--- src/rtl/io_uart_in.sv ---
// UART receive front end: buffers deserialized bytes in a FIFO and exposes
// DATA / STATUS / CTRL registers on a daisy-chained IO bus.
module io_uart_in #(
    parameter int          DEPTH    = 16,
    parameter logic [13:0] ADR_BASE = 14'h3F04
) (
    input  logic        clk,
    input  logic        rst,
    input  logic [7:0]  uart_rx_char,
    input  logic        uart_rx_we,
    input  logic        dma_io_we,
    input  logic [13:0] dma_io_wadr,
    input  logic [31:0] dma_io_wdata,
    input  logic [13:0] dma_io_radr,
    input  logic        dma_io_radr_en,
    input  logic [31:0] dma_io_rdata_in,
    output logic [31:0] dma_io_rdata,
    output logic        uart_rx_irq
);

    localparam int AW = $clog2(DEPTH);
    localparam int CW = AW + 1;

    localparam logic [13:0]   ADR_DATA   = ADR_BASE;
    localparam logic [13:0]   ADR_STATUS = ADR_BASE + 14'd1;
    localparam logic [13:0]   ADR_CTRL   = ADR_BASE + 14'd2;
    localparam logic [CW-1:0] FULL_COUNT = CW'(DEPTH);

    logic [7:0]    fifo_mem [DEPTH];
    logic [AW-1:0] wr_ptr;
    logic [AW-1:0] rd_ptr;
    logic [CW-1:0] count;
    logic          ovr;
    logic          ien;
    logic          hit_q;
    logic [31:0]   local_q;

    logic          empty;
    logic          full;
    logic          rd_hit;
    logic          rd_data;
    logic          ctrl_we;
    logic          flush;
    logic          clr_ovr;
    logic          pop_en;
    logic          push_en;
    logic          overflow;
    logic [7:0]    head_byte;
    logic [31:0]   status_word;
    logic [31:0]   local_rdata;
    logic          unused_wdata;

    assign unused_wdata = ^dma_io_wdata[31:3];

    // Bus decode; a flush overrides any push or pop landing in the same cycle.
    always_comb begin
        empty    = (count == '0);
        full     = (count == FULL_COUNT);
        rd_hit   = dma_io_radr_en && ((dma_io_radr == ADR_DATA) ||
                                      (dma_io_radr == ADR_STATUS) ||
                                      (dma_io_radr == ADR_CTRL));
        rd_data  = dma_io_radr_en && (dma_io_radr == ADR_DATA);
        ctrl_we  = dma_io_we && (dma_io_wadr == ADR_CTRL);
        flush    = ctrl_we && dma_io_wdata[2];
        clr_ovr  = ctrl_we && dma_io_wdata[1];
        pop_en   = rd_data && !empty && !flush;
        push_en  = uart_rx_we && (!full || pop_en) && !flush;
        overflow = uart_rx_we && full && !pop_en && !flush;
    end

    // Register read view, always taken from pre-update state.
    always_comb begin
        head_byte          = empty ? 8'd0 : fifo_mem[rd_ptr];
        status_word        = '0;
        status_word[0]     = !empty;
        status_word[1]     = full;
        status_word[2]     = ovr;
        status_word[3]     = ien;
        status_word[4 +: CW] = count;
        local_rdata        = '0;
        if (dma_io_radr == ADR_DATA) begin
            local_rdata = {24'd0, head_byte};
        end else if (dma_io_radr == ADR_STATUS) begin
            local_rdata = status_word;
        end else if (dma_io_radr == ADR_CTRL) begin
            local_rdata = {31'd0, ien};
        end
    end

    // Storage is deliberately left out of reset.
    always_ff @(posedge clk) begin
        if (push_en) begin
            fifo_mem[wr_ptr] <= uart_rx_char;
        end
    end

    always_ff @(posedge clk or posedge rst) begin
        if (rst) begin
            wr_ptr <= '0;
            rd_ptr <= '0;
            count  <= '0;
        end else if (flush) begin
            wr_ptr <= '0;
            rd_ptr <= '0;
            count  <= '0;
        end else begin
            if (push_en) begin
                wr_ptr <= wr_ptr + AW'(1);
            end
            if (pop_en) begin
                rd_ptr <= rd_ptr + AW'(1);
            end
            if (push_en && !pop_en) begin
                count <= count + CW'(1);
            end else if (pop_en && !push_en) begin
                count <= count - CW'(1);
            end
        end
    end

    // Clearing ovr takes priority over an overflow in the same cycle.
    always_ff @(posedge clk or posedge rst) begin
        if (rst) begin
            ovr <= 1'b0;
            ien <= 1'b0;
        end else begin
            if (clr_ovr) begin
                ovr <= 1'b0;
            end else if (overflow) begin
                ovr <= 1'b1;
            end
            if (ctrl_we) begin
                ien <= dma_io_wdata[0];
            end
        end
    end

    always_ff @(posedge clk or posedge rst) begin
        if (rst) begin
            hit_q       <= 1'b0;
            local_q     <= '0;
            uart_rx_irq <= 1'b0;
        end else begin
            hit_q       <= rd_hit;
            uart_rx_irq <= ien && (!empty || ovr);
            if (rd_hit) begin
                local_q <= local_rdata;
            end
        end
    end

    assign dma_io_rdata = hit_q ? local_q : dma_io_rdata_in;

endmodule

--- config.mk ---
export PLATFORM = ihp-sg13g2
export DESIGN_NAME = io_uart_in
export DESIGN_NICKNAME = d
export VERILOG_FILES = /design/src/rtl/io_uart_in.sv
export SDC_FILE = /design/constraint.sdc
export NUM_CORES = 1
export LEC_CHECK = 0
export ABC_CLOCK_PERIOD_IN_PS = 1600
export BUFFER_PORTS_ARGS = -buffer_cell sg13g2_buf_2
export CELL_PAD_IN_SITES_DETAIL_PLACEMENT = 0
export CELL_PAD_IN_SITES_GLOBAL_PLACEMENT = 2
export CORE_MARGIN = 20
export CORE_UTILIZATION = 41
export DETAILED_ROUTE_END_ITERATION = 10
export PLACE_DENSITY_LB_ADDON = 0.05
export SLEW_MARGIN = 20
export SYNTH_ARGS = -nofsm -noshare
export SYNTH_HDL_FRONTEND = slang
export SYNTH_SLANG_ARGS = --single-unit
--- constraint.sdc ---
create_clock -name clk -period 1.6 [get_ports clk]
set_input_delay 0.32 -clock clk [delete_from_list [all_inputs] [get_ports clk]]
set_output_delay 0.32 -clock clk [all_outputs]
set_load 0.02 [all_outputs]
# ---- Word level (Yosys, flattened, before mapping)
# Memory sizes are Yosys's and may differ from the RTL's.
# Cells that the tools add are included.
dict set report totals {
  output_inout_bits 33
  regBits 49
  in_bits 105
  word_cells 63
  ramBits 128
  n_memories 1
}
dict set report classes {
  n_mux 16
  add_sub_neg 4
  n_reduce_logical 29
  eq_ne 5
}
# name words word_bits rd rd_ports_with_merged_regs wr line_no
set mem_list {}
lappend mem_list {fifo_mem 16 8 1 0 1 29} ;# logic [7:0] fifo_mem [DEPTH];
# op count
set ops {}
lappend ops {{$eq A14 B14 Y1 const B} 4}
lappend ops {{$mux W32} 1}
lappend ops {{$mux W9} 2}
lappend ops {{$mux W4} 4}
lappend ops {{$logic_and A1 B1 Y1} 15}
lappend ops {{$mux W5} 3}
lappend ops {{$add A4 B1 Y4 const B} 2}
lappend ops {{$mux W8} 1}
lappend ops {{$reduce_bool A2 Y1} 3}
lappend ops {{$add A5 B1 Y5 const B} 1}
lappend ops {{$eq A5 B5 Y1 const B} 1}
lappend ops {{$logic_not A1 Y1} 5}
lappend ops {{$logic_not A5 Y1} 1}
lappend ops {{$mux W1} 5}
lappend ops {{$sub A5 B1 Y5 const B} 1}
lappend ops {{$logic_or A1 B1 Y1} 4}
lappend ops {{$reduce_bool A3 Y1} 1}

# ---- Depth between registers and ports, before layout
# Gate-level depths: netlist of run 1.
dict set report logic_depth {
  depth_word 13
  depth_mapped 11
}

# ---- Worst setup path before layout of run 1
# Ideal clock, no wire load.
dict set report synth_path {
  path_type {input to register}
  from {input port dma_io_radr[6]}
  to {memory fifo_mem[5][0]}
  cell_stages 10
  slack_ps 70
  required_time_ps 1482
  arrival_time_ps 1412
  setup_ps 118
  n_path_buf 4
  path_cell_list {or2_1 -> nor4_2 -> and4_1 -> buf_2 -> nand2b_1 -> buf_8 -> buf_8 -> nand4_1 -> buf_4 -> mux2_1}
}
dict set report synth_between {
  elab_chain_cells 9
}
# item line_no
set synth_rtl {}
lappend synth_rtl {{from (decl)} 14} ;# input logic [13:0] dma_io_radr,
lappend synth_rtl {{$eq A14 B14 Y1} 62} ;# rd_data = dma_io_radr_en && (dma_io_radr == ADR_DATA);
lappend synth_rtl {{$logic_and A1 B1 Y1} 62}
lappend synth_rtl {{$logic_and A1 B1 Y1 (2 in series)} 66} ;# pop_en = rd_data && !empty && !flush;
lappend synth_rtl {{$logic_or A1 B1 Y1} 67} ;# push_en = uart_rx_we && (!full || pop_en) && !flush;
lappend synth_rtl {{$logic_and A1 B1 Y1 (2 in series)} 67}
lappend synth_rtl {{$mux W1} 92} ;# if (push_en) begin
lappend synth_rtl {{$mux W1 (not written as such)} 93} ;# fifo_mem[wr_ptr] <= uart_rx_char;
lappend synth_rtl {{to (decl)} 29}
# No other way between the ends.

# ---- Worst setup path in the final report of run 1
dict set report layout_path {
  from {register count[4]}
  to {memory fifo_mem[9][1]}
}
dict set report layout_between {
  elab_chain_cells 9
  elab_cells_between_ends 11
  cone_classes {1 x eq/ne; 2 x mux; 8 x reduce/logical}
}
# item line_no
set layout_rtl {}
lappend layout_rtl {{from (decl)} 32} ;# logic [CW-1:0] count;
lappend layout_rtl {{from (signal assigned)} 114} ;# count <= count + CW'(1);
lappend layout_rtl {{from (signal assigned)} 116} ;# count <= count - CW'(1);
lappend layout_rtl {{$logic_not A5 Y1} 57} ;# empty = (count == '0);
lappend layout_rtl {{$logic_not A1 Y1} 66}
lappend layout_rtl {{$logic_and A1 B1 Y1 (2 in series)} 66}
lappend layout_rtl {{$logic_or A1 B1 Y1 *} 67}
lappend layout_rtl {{$logic_and A1 B1 Y1 * (2 in series)} 67}
lappend layout_rtl {{$mux W1 *} 92}
lappend layout_rtl {{$mux W1 (not written as such) *} 93}
# Every way passes the cells marked *; elsewhere a longest branch is shown, timed or not.

==> metrics list, run 1 <==
* Status: finished with violations
- Failing checks: max-fanout violations
- Number of placed I/O pins: 138
* Basic-gate share of the synthesized area counting and, or, nand and nor cells: 8.36%
* Setup repair after global routing missed its margin: no
- Buffer levels on the longest clock path: 3
- Static leakage power: 1070 nW
* Initial antenna violation count: 0
- Synthesis produced 567 cells.
- The tree built by TritonCTS fans out to 154 sinks.
- Syn-to-layout area delta: 27.5%
* Clock latency of the later-clocked register in the worst-skew pair: 0.37 ns
- For the finished layout, the period the worst path requires is 1.49 ns.
- Cell Pwr Density: 822 nW/um^2
- Wire length of the first global-routing pass: 43600 um
* Overall track demand over capacity in global routing: 7.78%
* Sum of internal, switching and leakage power: 14.5 mW
- Once layout is complete, the cells apart from fillers number 892.
* Metal2 wire length: 14800 um
* Ant. Diodes: 0
* Multiplexer share of the synthesized area: 29.5%
- After detailed placement, the design holds a cell count of 837.
* Number of hold violations in the final report: 0
- VDD sags by at most 6.69 mV.
- Achievable Freq: 0.669 GHz
- Combinational family with the most area after synthesis: multiplexers
- For this floorplan the total number of well-tap instances is 0.
- Summed over all nets, the switching power comes to 2.70 mW.
- Sequential element share of the synthesized area: 54.6%
* Final routed wire length divided by cell count: 32.6 um
* Initial DRC Count: 207
* Initial core utilization: 42.4%
- After synthesis the cells add up to 13800 sq um.
- The tool flagged a number of max-cap violations equal to 0.
- On the final layout, the worst clock skew is 0.00467 ns.
* Worst Tran Pin Value: 0.378 ns
* Startpoint kind of the worst setup timing path: flip-flop
- The floorplan step defined a die boundary enclosing 50000 sq um.
* Total global routing overflow: 0
- Total number of H-tree levels: 5
* Core area: 32600 sq um
- Maximum fanout encountered on the critical timing path: 6
- Internal power comes to 11.8 mW.
* Vias per std cell: 5.78
- CTS tree: done
- HPWL after detailed placement: 21800 um
- The max-fanout violation count came to 1.
- In this run, the clock network consumes 29.6% of the power.
- Compound-cell area share of the yosys netlist: 1.65%
- The initialized floorplan defines 47 standard-cell rows.
- The count of nets left with antenna violations once routing finished came out at 0.
- The number of clock buffers added by TritonCTS is 49.
- Category of the most critical setup path: flip-flop to flip-flop
- The number of global-route vias before repair is 5692.
- Ratio of cells with drive above 1 in the final layout: 21.7%
- The synthesized design contains 154 register bits.
- CTS root buffer: sg13g2_buf_8
- For this run, the number of Yosys warnings is 1.
- Capturing element type of the critical path: flip-flop
- The final critical path takes up 93.4% of the cycle.
- Worst min path class: input pin to flip-flop
- Arrival time at the worst endpoint: 1.74 ns
- Measured against its own limit, the worst slew margin works out to 84.9%.
- For the worst setup path, the data required time is 1.85 ns.
- Wire segments on Metal4 add up to 313 um in the final route.
- The routed design uses 14000 um of Metal3 wire.
- Die Y: 224 um
- At the end of the flow, the number of nets in the layout was 993.
* Xor and xnor area share after synthesis: 1.26%
- Ordered list of cells on the worst path: inv_1 -> a21oi_1 -> and4_1 -> nand2b_2 -> buf_2 -> nand4_1 -> buf_4 -> mux2_1
- After synthesis, the netlist uses 30 different library cells.
* Setup-failing EPs final: 0
- DRC violation count after routing: 0
* Sw Ratio: 18.6%
- Router iterations before antenna repair: 4
* Width of the die: 224 um
- Fillers: 1682
* Port Buf Inserts: 108
- Longest individual stage delay on the worst path: 0.21 ns
- Pin count of the biggest net entering global routing: 17
* Wirelength, routed: 29100 um
- Max-slew violation total from the final report: 0
- Clock-pin slew was measured on the worst setup and hold paths at 0.02 ns.
* Max stage delay cell, worst path: sg13g2_nand4_1
- Sequential share of power: 54.1%
* Overall via count from detail_route: 5160
* Post-Synthesis Mean Instance Area: 24.4 sq um
- Routability-driven placement finished with a final weighted congestion of 0.682.
* Comb power frac: 16.3%
worst max-delay path, delay by kind of cell (launching register included):
kind	cells	cell delay (ns)
and+or+nand+nor	3	0.54
buffers and inverters	3	0.37
DFF	1	0.19
muxes	1	0.16
AOI/OAI and AO/OA	1	0.10
logic make-up (layout without fill, tap and decap cells):
group,Yosys count,after routing
buf+inv,71,269
mux,182,182
simple gates,125,125
xor+xnor,12,12
compound gates,22,22
other cells,1,128
flops,154,154
cell usage after synthesis:
master,instances,area (sq um)
sg13g2_nand4_1,20,218
sg13g2_buf_4,11,160
sg13g2_mux2_1,143,2590
sg13g2_and2_1,11,99.8
sg13g2_a21o_1,2,25.4
sg13g2_tiehi,1,7.26
sg13g2_buf_1,35,254
sg13g2_a22oi_1,9,97.6
sg13g2_nor2b_1,29,263
sg13g2_buf_8,2,47.2
sg13g2_nor4_2,2,43.5
sg13g2_and3_1,3,38.1
sg13g2_nand2b_1,7,63.5
sg13g2_a21oi_1,4,36.3
sg13g2_nor3_1,1,9.07
sg13g2_a221oi_1,1,14.5
sg13g2_nor3_2,1,16.3
sg13g2_buf_2,12,109
sg13g2_nand3_1,3,27.2
sg13g2_nor4_1,3,32.7
sg13g2_o21ai_1,6,54.4
sg13g2_inv_1,11,59.9
sg13g2_mux4_1,39,1490
sg13g2_nand2_1,26,189
sg13g2_xor2_1,5,72.6
sg13g2_or2_1,2,18.1
sg13g2_and4_1,2,29.0
sg13g2_dfrbpq_1,154,7540
sg13g2_nor2_1,15,109
sg13g2_xnor2_1,7,102
per-layer routing:
layer | vias to the layer above | global-route usage, % | part of all wire [%]
Metal2 | 2375 | 18.2 | 51
Metal5 | - | 0 | 0
Metal4 | 0 | 0 | 1.1
Metal3 | 55 | 13.4 | 48
Metal1 | 2730 | - | -
path summary, 6_finish.rpt:
path,to,from,cells past startpoint,slack [ns]
hold reg to reg,local_q[0]$_DFFE_PP0P_,local_q[0]$_DFFE_PP0P_,2,0.29
setup / recovery,fifo_mem[9][1]$_DFFE_PP_,count[4]$_DFFE_PP0P_,8,0.11
hold / removal,ovr$_DFFE_PP0P_,dma_io_wdata[1],2,0.11
setup reg to reg,fifo_mem[9][1]$_DFFE_PP_,count[4]$_DFFE_PP0P_,8,0.11
max in group asynchronous,count[4]$_DFFE_PP0P_,rst,3,1.02
min in group asynchronous,local_q[6]$_DFFE_PP0P_,rst,2,0.26
layout by cell type, fill, tap and decap left out, types with 19 or more instances in the layout:
cell type | synthesis | layout
sg13g2_buf_1 | 35 | 62
sg13g2_buf_2 | 12 | 117
sg13g2_buf_4 | 11 | 19
sg13g2_buf_8 | 2 | 38
sg13g2_dfrbpq_1 | 154 | 154
sg13g2_mux2_1 | 143 | 143
sg13g2_mux4_1 | 39 | 39
sg13g2_nand2_1 | 26 | 26
sg13g2_nand4_1 | 20 | 20
sg13g2_nor2b_1 | 29 | 29
sg13g2_tiehi | 1 | 128
timing repair:
item	CTS	global route
endpoints found under the setup margin	0	89
hold buffers	0	0
setup buffers	0	0
hold endpoints to repair	0	0
resized for setup	0	2
registers in the layout, summed over array words and instances (netlist names):
register / cells
count: 5
ovr: 1
uart_rx_irq: 1
local_q: 9
hit_q: 1
ien: 1
fifo_mem: 128
wr_ptr: 4
rd_ptr: 4
layout make-up:
| type | instances | area, sq um | area share (%) |
|---|---|---|---|
| sequential | 154 | 7540 | 42.8 |
| multi-input combinational | 341 | 5640 | 32.0 |
| timing repair buffer | 203 | 1910 | 10.8 |
| clock buffer | 49 | 1500 | 8.54 |
| tie | 128 | 929 | 5.27 |
| inverter | 11 | 59.9 | 0.340 |
| clock inverter | 6 | 32.7 | 0.185 |
power groups by stage:
stage | sequential (mW) | clock (mW) | combinational [mW]
6_report | 7.83 | 4.28 | 2.37
5_1_grt | 7.95 | 4.49 | 2.59
4_1_cts | 7.85 | 4.32 | 2.39
3_5_place_dp | 7.89 | 0 | 2.36
3_3_place_gp | 7.82 | 0 | 2.30
2_1_floorplan | 7.69 | 0 | 1.86
per-stage QoR:
stage	util, %	area [sq um]	hold WS (ns)	setup slack [ns]	setup TNS (ns)
global route	54.1	17600	0.0895	0.0238	0
global placement	49.3	16100	0.284	-0.181	-14.46
finish	54.1	17600	0.106	0.106	0
floorplan	-	14700	0.268	0.0699	0
CTS	54.1	17600	0.0883	0.0555	0
detailed placement	49.3	16100	0.285	-0.217	-17.76
Note: power is estimated with default switching activity, not from simulation.
==> inputs of run 2 (changes only) <==
--- a/config.mk
+++ b/config.mk
@@ -5,12 +5,13 @@
 export SDC_FILE = /design/constraint.sdc
 export NUM_CORES = 1
 export LEC_CHECK = 0
+export ABC_AREA = 1
 export ABC_CLOCK_PERIOD_IN_PS = 1600
 export BUFFER_PORTS_ARGS = -buffer_cell sg13g2_buf_2
 export CELL_PAD_IN_SITES_DETAIL_PLACEMENT = 0
 export CELL_PAD_IN_SITES_GLOBAL_PLACEMENT = 2
 export CORE_MARGIN = 20
-export CORE_UTILIZATION = 41
+export CORE_UTILIZATION = 37
 export DETAILED_ROUTE_END_ITERATION = 10
 export PLACE_DENSITY_LB_ADDON = 0.05
 export SLEW_MARGIN = 20
==> run 2 against run 1 <==
The flow still finishes with violations (max-fanout violations). Utilization is 4.3 points lower. First-iteration DRC count grew 43%. Synthesized area up 4.7%. Via count rose by 40%. Clock skew increased by 0.00073 ns. Count of clock-buffer cells in the layout unchanged. Wire length rose by 12%. Sequential share of layout area decreased by 3.0 points. Sequential power about the same. Power down 0.46%. Cell count increased by 53%. Clock power about the same.
==> metrics list, run 2 <==
- Status: finished with violations (unchanged)
- Failing checks: max-fanout violations (unchanged).
- The Metal4 layer usage reported by global route was 0.0229% (was 0%).
- The primary flip-flop cell chosen by synthesis mapping is sg13g2_dfrbpq_1 (unchanged).
* Combinational family with the most area after synthesis: simple AND/OR/NAND/NOR gates (was multiplexers)
- The part of the total power dissipated in sequential elements was 54.3% (was 54.1%).
- Clock transition time at the flip-flop clock pins of the worst setup and hold paths: 0.03 ns (was 0.02 ns)
- Register Area: 7550 sq um (was 7540 sq um)
* Beginning of the worst hold path: dma_io_wdata[1] (unchanged)
- The total inserted antenna cells is 0 (unchanged).
- The cell family contributing the most delay on the critical path was simple AND/OR/NAND/NOR gates (unchanged).
* Number of hold violations in the final report: 0 (unchanged)
* Number of flip-flops under the largest register name: 128 (unchanged)
- The detailed placement HPWL is 26100 um (was 21800 um).
* Relative slew slack: 90.1% (was 84.9%)
- The depth of the CTS H-tree is 5 (unchanged).
* Most common cell in the synthesized netlist: sg13g2_nand2_1 (was sg13g2_dfrbpq_1)
* Capturing element type of the critical path: flip-flop (unchanged)
- The leakage component of the power was 1290 nW (was 1070 nW).
- The number of cells on the worst reg-to-reg path came to 16 (was 8).
* Buffer levels on the longest clock path: 3 (unchanged)
* Final routed wire length divided by cell count: 23.7 um (was 32.6 um)
- Basic-gate share of the synthesized area counting and, or, nand and nor cells: 23.0% (was 8.36%)
- The clock tree from TritonCTS is done (unchanged).
- GR Util Metal3: 12.9% (was 13.4%)
* Total global routing overflow: 0 (unchanged)
* Die Y: 238 um (was 224 um)
- The most common library cell in the layout ignoring fill and taps is sg13g2_nand2_1 (was sg13g2_dfrbpq_1).
* Shortest clock period the worst path allows after layout: 1.45 ns (was 1.49 ns)
- Vias per std cell: 5.26 (was 5.78)
- Post-Layout Cell Count: 1368 (was 892)
* Sequential element share of the synthesized area: 52.1% (was 54.6%)
- The yosys synthesis warning count came to 1 (unchanged).
* Count of state elements after synthesis: 154 (unchanged)
- Wirelength, routed: 32400 um (was 29100 um)
- The startpoint of the worst register-to-register path is count[1]$_DFFE_PP0P_ (was count[4]$_DFFE_PP0P_).
* Reg with most FFs: fifo_mem (unchanged)
- The number of placement rows came to 51 (was 47).
* Max-fanout violation count: 1 (unchanged)
- The endpoint of the most critical register-to-register path is count[4]$_DFFE_PP0P_ (was fifo_mem[9][1]$_DFFE_PP_).
- The critical-path cell with the highest stage delay was sg13g2_dfrbpq_2 (was sg13g2_nand4_1).
- Overall via count from detail_route: 7199 (was 5160)
- Leading registers by flop count: fifo_mem x128, local_q x9, count x5 (unchanged).
* Top cells by instance count after synthesis: sg13g2_nand2_1, sg13g2_o21ai_1, sg13g2_dfrbpq_1 (was sg13g2_dfrbpq_1, sg13g2_mux2_1, sg13g2_mux4_1)
- DRC violation count after routing: 0 (unchanged)
- The post-route setup TNS was 0 ns (unchanged).
- The number of fill cells was 2305 (was 1682).
- The sink count of the clock tree was 154 (unchanged).
* # nets final: 1469 (was 993)
* Maximum fanout encountered on the critical timing path: 5 (was 6)
- The wire length of the first global-routing pass is 50000 um (was 43600 um).
- Final Skew: 0.00540 ns (was 0.00467 ns)
- The clock buffer count from CTS came to 49 (unchanged).
* Setup-failing EPs final: 0 (unchanged)
- The number of tap cells added at floorplan came to 0 (unchanged).
- Worst min path class: input pin to flip-flop (unchanged)
- The net switching power came to 3.09 mW (was 2.70 mW).
* Mapped Cells: 976 (was 567)
* Worst vdd ir: 16.5 mV (was 6.69 mV)
* Router iterations before antenna repair: 4 (unchanged)
- Sum of buffers and inverters on the critical path: 1 (was 3)
* CTS root buffer: sg13g2_buf_8 (unchanged)
- Yosys cell types: 28 (was 30)
* Achievable Freq: 0.691 GHz (was 0.669 GHz)
- The setup slack at placement is -0.162 ns (was -0.217 ns).
* Multiplexer share of the synthesized area: 0.125% (was 29.5%)
* Vias in the first global route: 7440 (was 5692)
- The proportion of netlist area held by the largest area contributor was 52.1% (was 54.6%).
* Cell Pwr Density: 761 nW/um^2 (was 822 nW/um^2)
* Startpoint kind of the worst setup timing path: flip-flop (unchanged)
- Final worst path period share: 90.5% (was 93.4%)
- Post-synthesis cell type with the largest combined area: sg13g2_dfrbpq_1 (unchanged)
- The clock network fraction of total power came to 29.8% (was 29.6%).
- Sw Ratio: 21.4% (was 18.6%)
- Width of the die: 238 um (was 224 um)
* Cell count of the worst hold path: 2 (unchanged)
- Longest individual stage delay on the worst path: 0.18 ns (was 0.21 ns)
- Required time reported for the critical path endpoint: 1.84 ns (was 1.85 ns)
* Xor and xnor area share after synthesis: 0.401% (was 1.26%)
* Gpl congestion: 0.628 (was 0.682)
- Final WS setup: 0.152 ns (was 0.106 ns)
- Top cells by area in the synthesized netlist: sg13g2_dfrbpq_1, sg13g2_nand2_1, sg13g2_o21ai_1 (was sg13g2_dfrbpq_1, sg13g2_mux2_1, sg13g2_mux4_1)
- The area of the mapped netlist was 14500 sq um (was 13800 sq um).
* Commonest cells after routing, fill and taps aside: sg13g2_nand2_1, sg13g2_o21ai_1, sg13g2_dfrbpq_1 (was sg13g2_dfrbpq_1, sg13g2_mux2_1, sg13g2_tiehi)
- Ordered list of cells on the worst path: nor2_1 -> nand2_2 -> nor2_1 -> nor2_2 -> inv_1 -> nor2_2 -> nand2_2 -> nand3_1 -> xnor2_1 -> nor2b_1 -> nand2_1 -> nand2_1 -> nand2_1 -> nand2_1 -> nand2_1 -> nor2b_1 (was inv_1 -> a21oi_1 -> and4_1 -> nand2b_2 -> buf_2 -> nand4_1 -> buf_4 -> mux2_1).
* Initial core utilization: 38.0% (was 42.4%)
* Peak-usage layer in the global routing report: Metal2 (unchanged)
- Area of the multi-input gates: 5810 sq um (was 5640 sq um)
* Worst Tran Pin Value: 0.249 ns (was 0.378 ns)
- The arrival time at the worst endpoint was 1.69 ns (was 1.74 ns).
- The count of placed standard cells including taps came to 1310 (was 837).
- Initial DRC Count: 296 (was 207)
- Cell occurring most often along the worst timing path: sg13g2_nand2_1
- The part of the power in combinational logic was 15.9% (was 16.3%).
- Initial antenna violation count: 0 (unchanged)
- The hold-critical path endpoint is ovr$_DFFE_PP0P_ (unchanged).
- Max-slew violation total from the final report: 0 (unchanged)
* Internal portion of total power: 11.3 mW (was 11.8 mW)
- Pin count of the biggest net entering global routing: 17 (unchanged)
- Die ar.: 56500 sq um (was 50000 sq um)
- The Metal2 track utilization from global routing was 18.0% (was 18.2%).
* Ratio of cells with drive above 1 in the final layout: 18.3% (was 21.7%)
- Core area: 38000 sq um (was 32600 sq um)
- Compound-cell area share of the yosys netlist: 16.5% (was 1.65%)
- The area growth from synthesis to final layout came to 30.9% (was 27.5%).
- Setup repair after global routing missed its margin: yes (was no)
* MaxCap Viol Count: 0 (unchanged)
- Post-Synthesis Mean Instance Area: 14.8 sq um (was 24.4 sq um)
- Port Buf Inserts: 108 (unchanged)
- Worst-case register-to-register setup slack: 0.15 ns (was 0.11 ns)
- The number of nets with antenna violations after detailed routing was 0 (unchanged).
- Overall track demand over capacity in global routing: 7.61% (was 7.78%)
- Number of placed I/O pins: 138 (unchanged)
- The clock insertion delay at the later pin of the skew report was 0.37 ns (about the same).
* Category of the most critical setup path: flip-flop to flip-flop (unchanged)
## run 2: logic make-up (layout without fill, tap and decap cells)
| group | Yosys count | count (layout) |
|---|---|---|
| simple gates | 410 | 410 |
| other cells | 1 | 128 |
| mux | 1 | 1 |
| compound gates | 257 | 257 |
| xor+xnor | 4 | 4 |
| buf+inv | 149 | 414 |
| flops | 154 | 154 |
## run 2: final cells by class
cell class                 instances  share of cell area, %
inverter                          86                   2.50
timing repair buffer             273                   14.0
multi-input combinational        672                   30.7
tie                              128                   4.90
clock inverter                     6                  0.172
clock buffer                      49                   7.94
sequential                       154                   39.8
## run 2: repair_timing
action | CTS | global route
setup endpoints to repair | 0 | 51
hold buffers | 0 | 0
hold endpoints to repair | 0 | 0
gates resized for setup | 0 | 10
setup buffers | 0 | 3
## run 2: power groups by stage
stage               Sequential, mW  Clock [mW]  Combinational (mW)
floorplan                     7.72           0                1.58
global placement              7.87           0                2.24
detailed placement            7.88           0                2.28
CTS                           7.85        4.36                2.30
global route                  7.96        4.54                2.62
finish                        7.83        4.29                2.30
## run 2: how the worst max path moves through the flow
stage	startpoint	to	depth (start not counted)
floorplan	dma_io_wadr[7]	count[4]$_DFFE_PP0P_	17
global placement	dma_io_radr[6]	fifo_mem[6][7]$_DFFE_PP_	15
detailed placement	dma_io_radr[6]	fifo_mem[6][7]$_DFFE_PP_	15
CTS	rd_ptr[2]$_DFFE_PP0P_	local_q[5]$_DFFE_PP0P_	8
global route	count[2]$_DFFE_PP0P_	count[4]$_DFFE_PP0P_	16
finish	count[1]$_DFFE_PP0P_	count[4]$_DFFE_PP0P_	16
## run 2: routing by layer
layer   wire length [um]  up-vias
Metal3             15100       55
Metal4               341        3
Metal1                 -     3986
Metal5                21        -
Metal2             17000     3155
## run 2: metrics by stage
step | instance area [sq um] | power (mW) | utilization [%] | hold WS (ns)
6_report | 18900 | 14.4 | 49.8 | 0.109
5_1_grt | 18900 | 15.1 | 49.8 | 0.0771
4_1_cts | 18900 | 14.5 | 49.7 | 0.0798
3_5_place_dp | 17300 | 10.2 | 45.6 | 0.280
3_3_place_gp | 17300 | 10.1 | 45.6 | 0.276
2_1_floorplan | 15400 | 9.30 | - | 0.267
==> inputs of run 3 (changes only) <==
==> constraint.sdc (replaced) <==
create_clock -name clk -period 1.6 [get_ports clk]
set_input_delay 0.24 -clock clk [delete_from_list [all_inputs] [get_ports clk]]
set_output_delay 0.24 -clock clk [all_outputs]
set_load 0.02 [all_outputs]
==> run 3 against run 2 <==
The flow still finishes with violations (max-fanout violations). Count of clock-buffer cells in the layout is the same. Critical path depth decreased by 1. Clock skew decreased by 0.0013 ns. Register-to-register slack hardly changed. Via count is 0.58% higher. Cell count shrank 0.51%. Combinational power shrank 2%. Utilization down 0.24 points. Sequential power about the same. Critical endpoint is now fifo_mem[8][5]$_DFFE_PP_. Highest routed layer unchanged.
==> metrics list, run 3 (synthesis results as in run 2) <==
* Worst R2R End: fifo_mem[8][5]$_DFFE_PP_ (was count[4]$_DFFE_PP0P_)
- Setup repair after global routing missed its margin: no (was yes).
- Pin count of the biggest net entering global routing: 17 (unchanged)
* Leading registers by flop count: fifo_mem x128, local_q x9, count x5 (unchanged)
- The worst supply voltage drop on vdd is 14.7 mV (was 16.5 mV).
* Vias per std cell: 5.32 (was 5.26)
* Tapcell count: 0 (unchanged)
- Failing checks: max-fanout violations (unchanged).
- Final Skew: 0.00410 ns (was 0.00540 ns)
- The number of antenna violations at the first check in global routing was 0 (unchanged).
- The number of nets in the layout was 1462 (was 1469).
- Core area: 38000 sq um (unchanged)
- Overall track demand over capacity in global routing: 7.71% (was 7.61%)
- The launching instance or port of the critical path is count[1]$_DFFE_PP0P_ (unchanged).
- The iteration-0 DRC count of the detailed router is 279 (was 296).
- Number of buffers created by CTS: 49 (unchanged)
- The routability-driven placement congestion ratio came to 0.627 (was 0.628).
- Site Rows: 51 (unchanged)
- Worst reg2reg path depth: 15 (was 16)
- Commonest cells after routing, fill and taps aside: sg13g2_nand2_1, sg13g2_o21ai_1, sg13g2_dfrbpq_1 (unchanged).
- The detailed placement HPWL is 26100 um (about the same).
* Shortest clock period the worst path allows after layout: 1.46 ns (was 1.45 ns)
* Metal3 wire length: 15300 um (was 15100 um)
- Worst-case register-to-register setup slack: 0.14 ns (was 0.15 ns)
- The power density normalized to cell area was 764 nW/um^2 (was 761 nW/um^2).
* Setup-failing EPs final: 0 (unchanged)
- Total Metal4 wirelength after detailed routing: 405 um (was 341 um)
- The path class of the lowest-slack min-delay path is input pin to flip-flop (unchanged).
* Arrival time at the worst endpoint: 1.70 ns (was 1.69 ns)
- Static leakage power: 1290 nW (about the same)
- The number of global-route vias before repair came to 7512 (was 7440).
- The share of cells above drive strength 1 is 18.4% (was 18.3%).
- The number of nets with antenna violations after detailed routing came to 0 (unchanged).
* Achievable Freq: 0.685 GHz (was 0.691 GHz)
- The chip width was 238 um (unchanged).
- The wire length of the first global-routing pass is 50400 um (was 50000 um).
- The height of the chip came to 238 um (unchanged).
- Highest metal layer with signal wires: Metal5 (unchanged)
* Critical R2R Launch: count[1]$_DFFE_PP0P_ (unchanged)
- Number of buffers inserted for hold repair after clock tree synthesis: 0 (unchanged)
- Metal2 wire length: 17000 um (unchanged)
- The type of element launching the critical path is a flip-flop (unchanged).
- The most flop-heavy register is fifo_mem (unchanged).
* Number of hold violations in the final report: 0 (unchanged)
- Status: finished with violations (unchanged)
* Maximum fanout encountered on the critical timing path: 8 (was 5)
- The total inserted antenna cells was 0 (unchanged).
* Clock transition time at the flip-flop clock pins of the worst setup and hold paths: 0.03 ns (about the same)
- Wirelength, routed: 32700 um (was 32400 um)
* Relative slew slack: 87.4% (was 90.1%)
- The clock insertion delay at the later pin of the skew report was 0.37 ns (about the same).
- The sink count of the clock tree was 154 (unchanged).
- Overall via count from detail_route: 7241 (was 7199)
* Final routed wire length divided by cell count: 24.0 um (was 23.7 um)
* Commonest non-fill, non-tap cell in the layout: sg13g2_nand2_1 (unchanged)
* Endpoint of the worst setup timing path: fifo_mem[8][5]$_DFFE_PP_ (was count[4]$_DFFE_PP0P_)
* Port Buf Inserts: 108 (unchanged)
- The max-cap violation count was 0 (unchanged).
- The share of the core filled with cells is 49.6% (was 49.8%).
- Syn-to-layout area delta: 30.3% (was 30.9%)
- Category of the most critical setup path: flip-flop to flip-flop (unchanged)
- Max-fanout violation count: 1 (unchanged)
* Total number of H-tree levels: 5 (unchanged)
* DRC violation count after routing: 0 (unchanged)
* CTS root buffer: sg13g2_buf_8 (unchanged)
* Fillers: 2311 (was 2305)
* Final worst path period share: 91.3% (was 90.5%)
* Buffer levels on the longest clock path: 3 (unchanged)
- Router iterations before antenna repair: 4 (unchanged)
* Die ar.: 56500 sq um (unchanged)
- The hold slack came to 0.0239 ns (was 0.109 ns).
- The transition at the pin with the smallest max-transition slack came to 0.317 ns (was 0.249 ns).
* Number of flip-flops under the largest register name: 128 (unchanged)
* Total global routing overflow: 0 (unchanged)
* Capturing element type of the critical path: flip-flop (unchanged)
- The clock tree from TritonCTS was done (unchanged).
* Required time reported for the critical path endpoint: 1.84 ns (about the same)
* Number of placed I/O pins: 138 (unchanged)
* Max-slew violation total from the final report: 0 (unchanged)
- Initial core utilization: 38.0% (unchanged)
## run 3: cell count changes in the layout (fill, tap and decap cells not counted), sizes merged
cell,delta
buf,-7
## run 3: power by group
part           total [mW]  internal [mW]  switching [mW]
sequential           7.83           7.33           0.507
combinational        2.26          0.992            1.27
clock                4.30           2.97            1.33
## run 3: area by class of cell
cell class                      count  area [sq um]  area share (%)
Sequential cell                   154          7550            40.0
Tie cell                          128           929            4.93
Timing Repair Buffer              266          2550            13.5
Clock inverter                      6          32.7           0.173
Multi-Input combinational cell    672          5810            30.8
Inverter                           86           475            2.52
Clock buffer                       49          1500            7.98
## run 3: through the flow
stage,setup WS [ns],instance area [sq um],std cells,power [mW],TNS [ns]
after floorplan,0.116,15400,1103,9.30,0
after global routing,0.00138,18800,1361,15.1,0
final,0.139,18800,1361,14.4,0
after global placement,-0.0787,17200,1300,10.1,-2.52
after detailed placement,-0.115,17200,1300,10.1,-6.44
after CTS,0.0579,18800,1355,14.5,0
## run 3: repair_timing
item,CTS,global route
setup buffers,0,6
endpoints found under the setup margin,0,27
hold endpoints to repair,0,0
gates resized for setup,0,14
## run 3: worst max-delay path, cell delays in order (launching register included)
cell	delay (ns)
sg13g2_dfrbpq_1	0.20
sg13g2_nor2_1	0.06
sg13g2_nand2_2	0.04
sg13g2_nor2_2	0.04
sg13g2_nor2_2	0.05
sg13g2_inv_1	0.04
sg13g2_nor2_2	0.08
sg13g2_nand2_2	0.10
sg13g2_nand2_2	0.06
sg13g2_nand2_2	0.07
sg13g2_nor2_2	0.08
sg13g2_buf_8	0.10
sg13g2_nand3_1	0.09
sg13g2_buf_4	0.13
sg13g2_buf_8	0.09
sg13g2_o21ai_1	0.09
## run 3: worst min-delay path by stage
| stage | startpoint | endpoint | slack [ns] | depth (start not counted) |
|---|---|---|---|---|
| 6_report | dma_io_wdata[1] | ovr$_DFFE_PP0P_ | 0.02 | 2 |
| 5_1_grt | dma_io_wdata[1] | ovr$_DFFE_PP0P_ | 0.0008 | 2 |
| 4_1_cts | dma_io_wdata[1] | ovr$_DFFE_PP0P_ | 0.001 | 2 |
| 3_5_place_dp | fifo_mem[0][4]$_DFFE_PP_ | fifo_mem[0][4]$_DFFE_PP_ | 0.28 | 2 |
| 3_3_place_gp | fifo_mem[2][5]$_DFFE_PP_ | fifo_mem[2][5]$_DFFE_PP_ | 0.28 | 2 |
| 2_1_floorplan | fifo_mem[0][0]$_DFFE_PP_ | fifo_mem[0][0]$_DFFE_PP_ | 0.27 | 2 |
## run 3: per-layer routing
metal / up-vias / track usage (%)
Metal5: - / 0
Metal4: 2 / 0.0229
Metal3: 58 / 13.2
Metal2: 3202 / 18.1
Metal1: 3979 / -
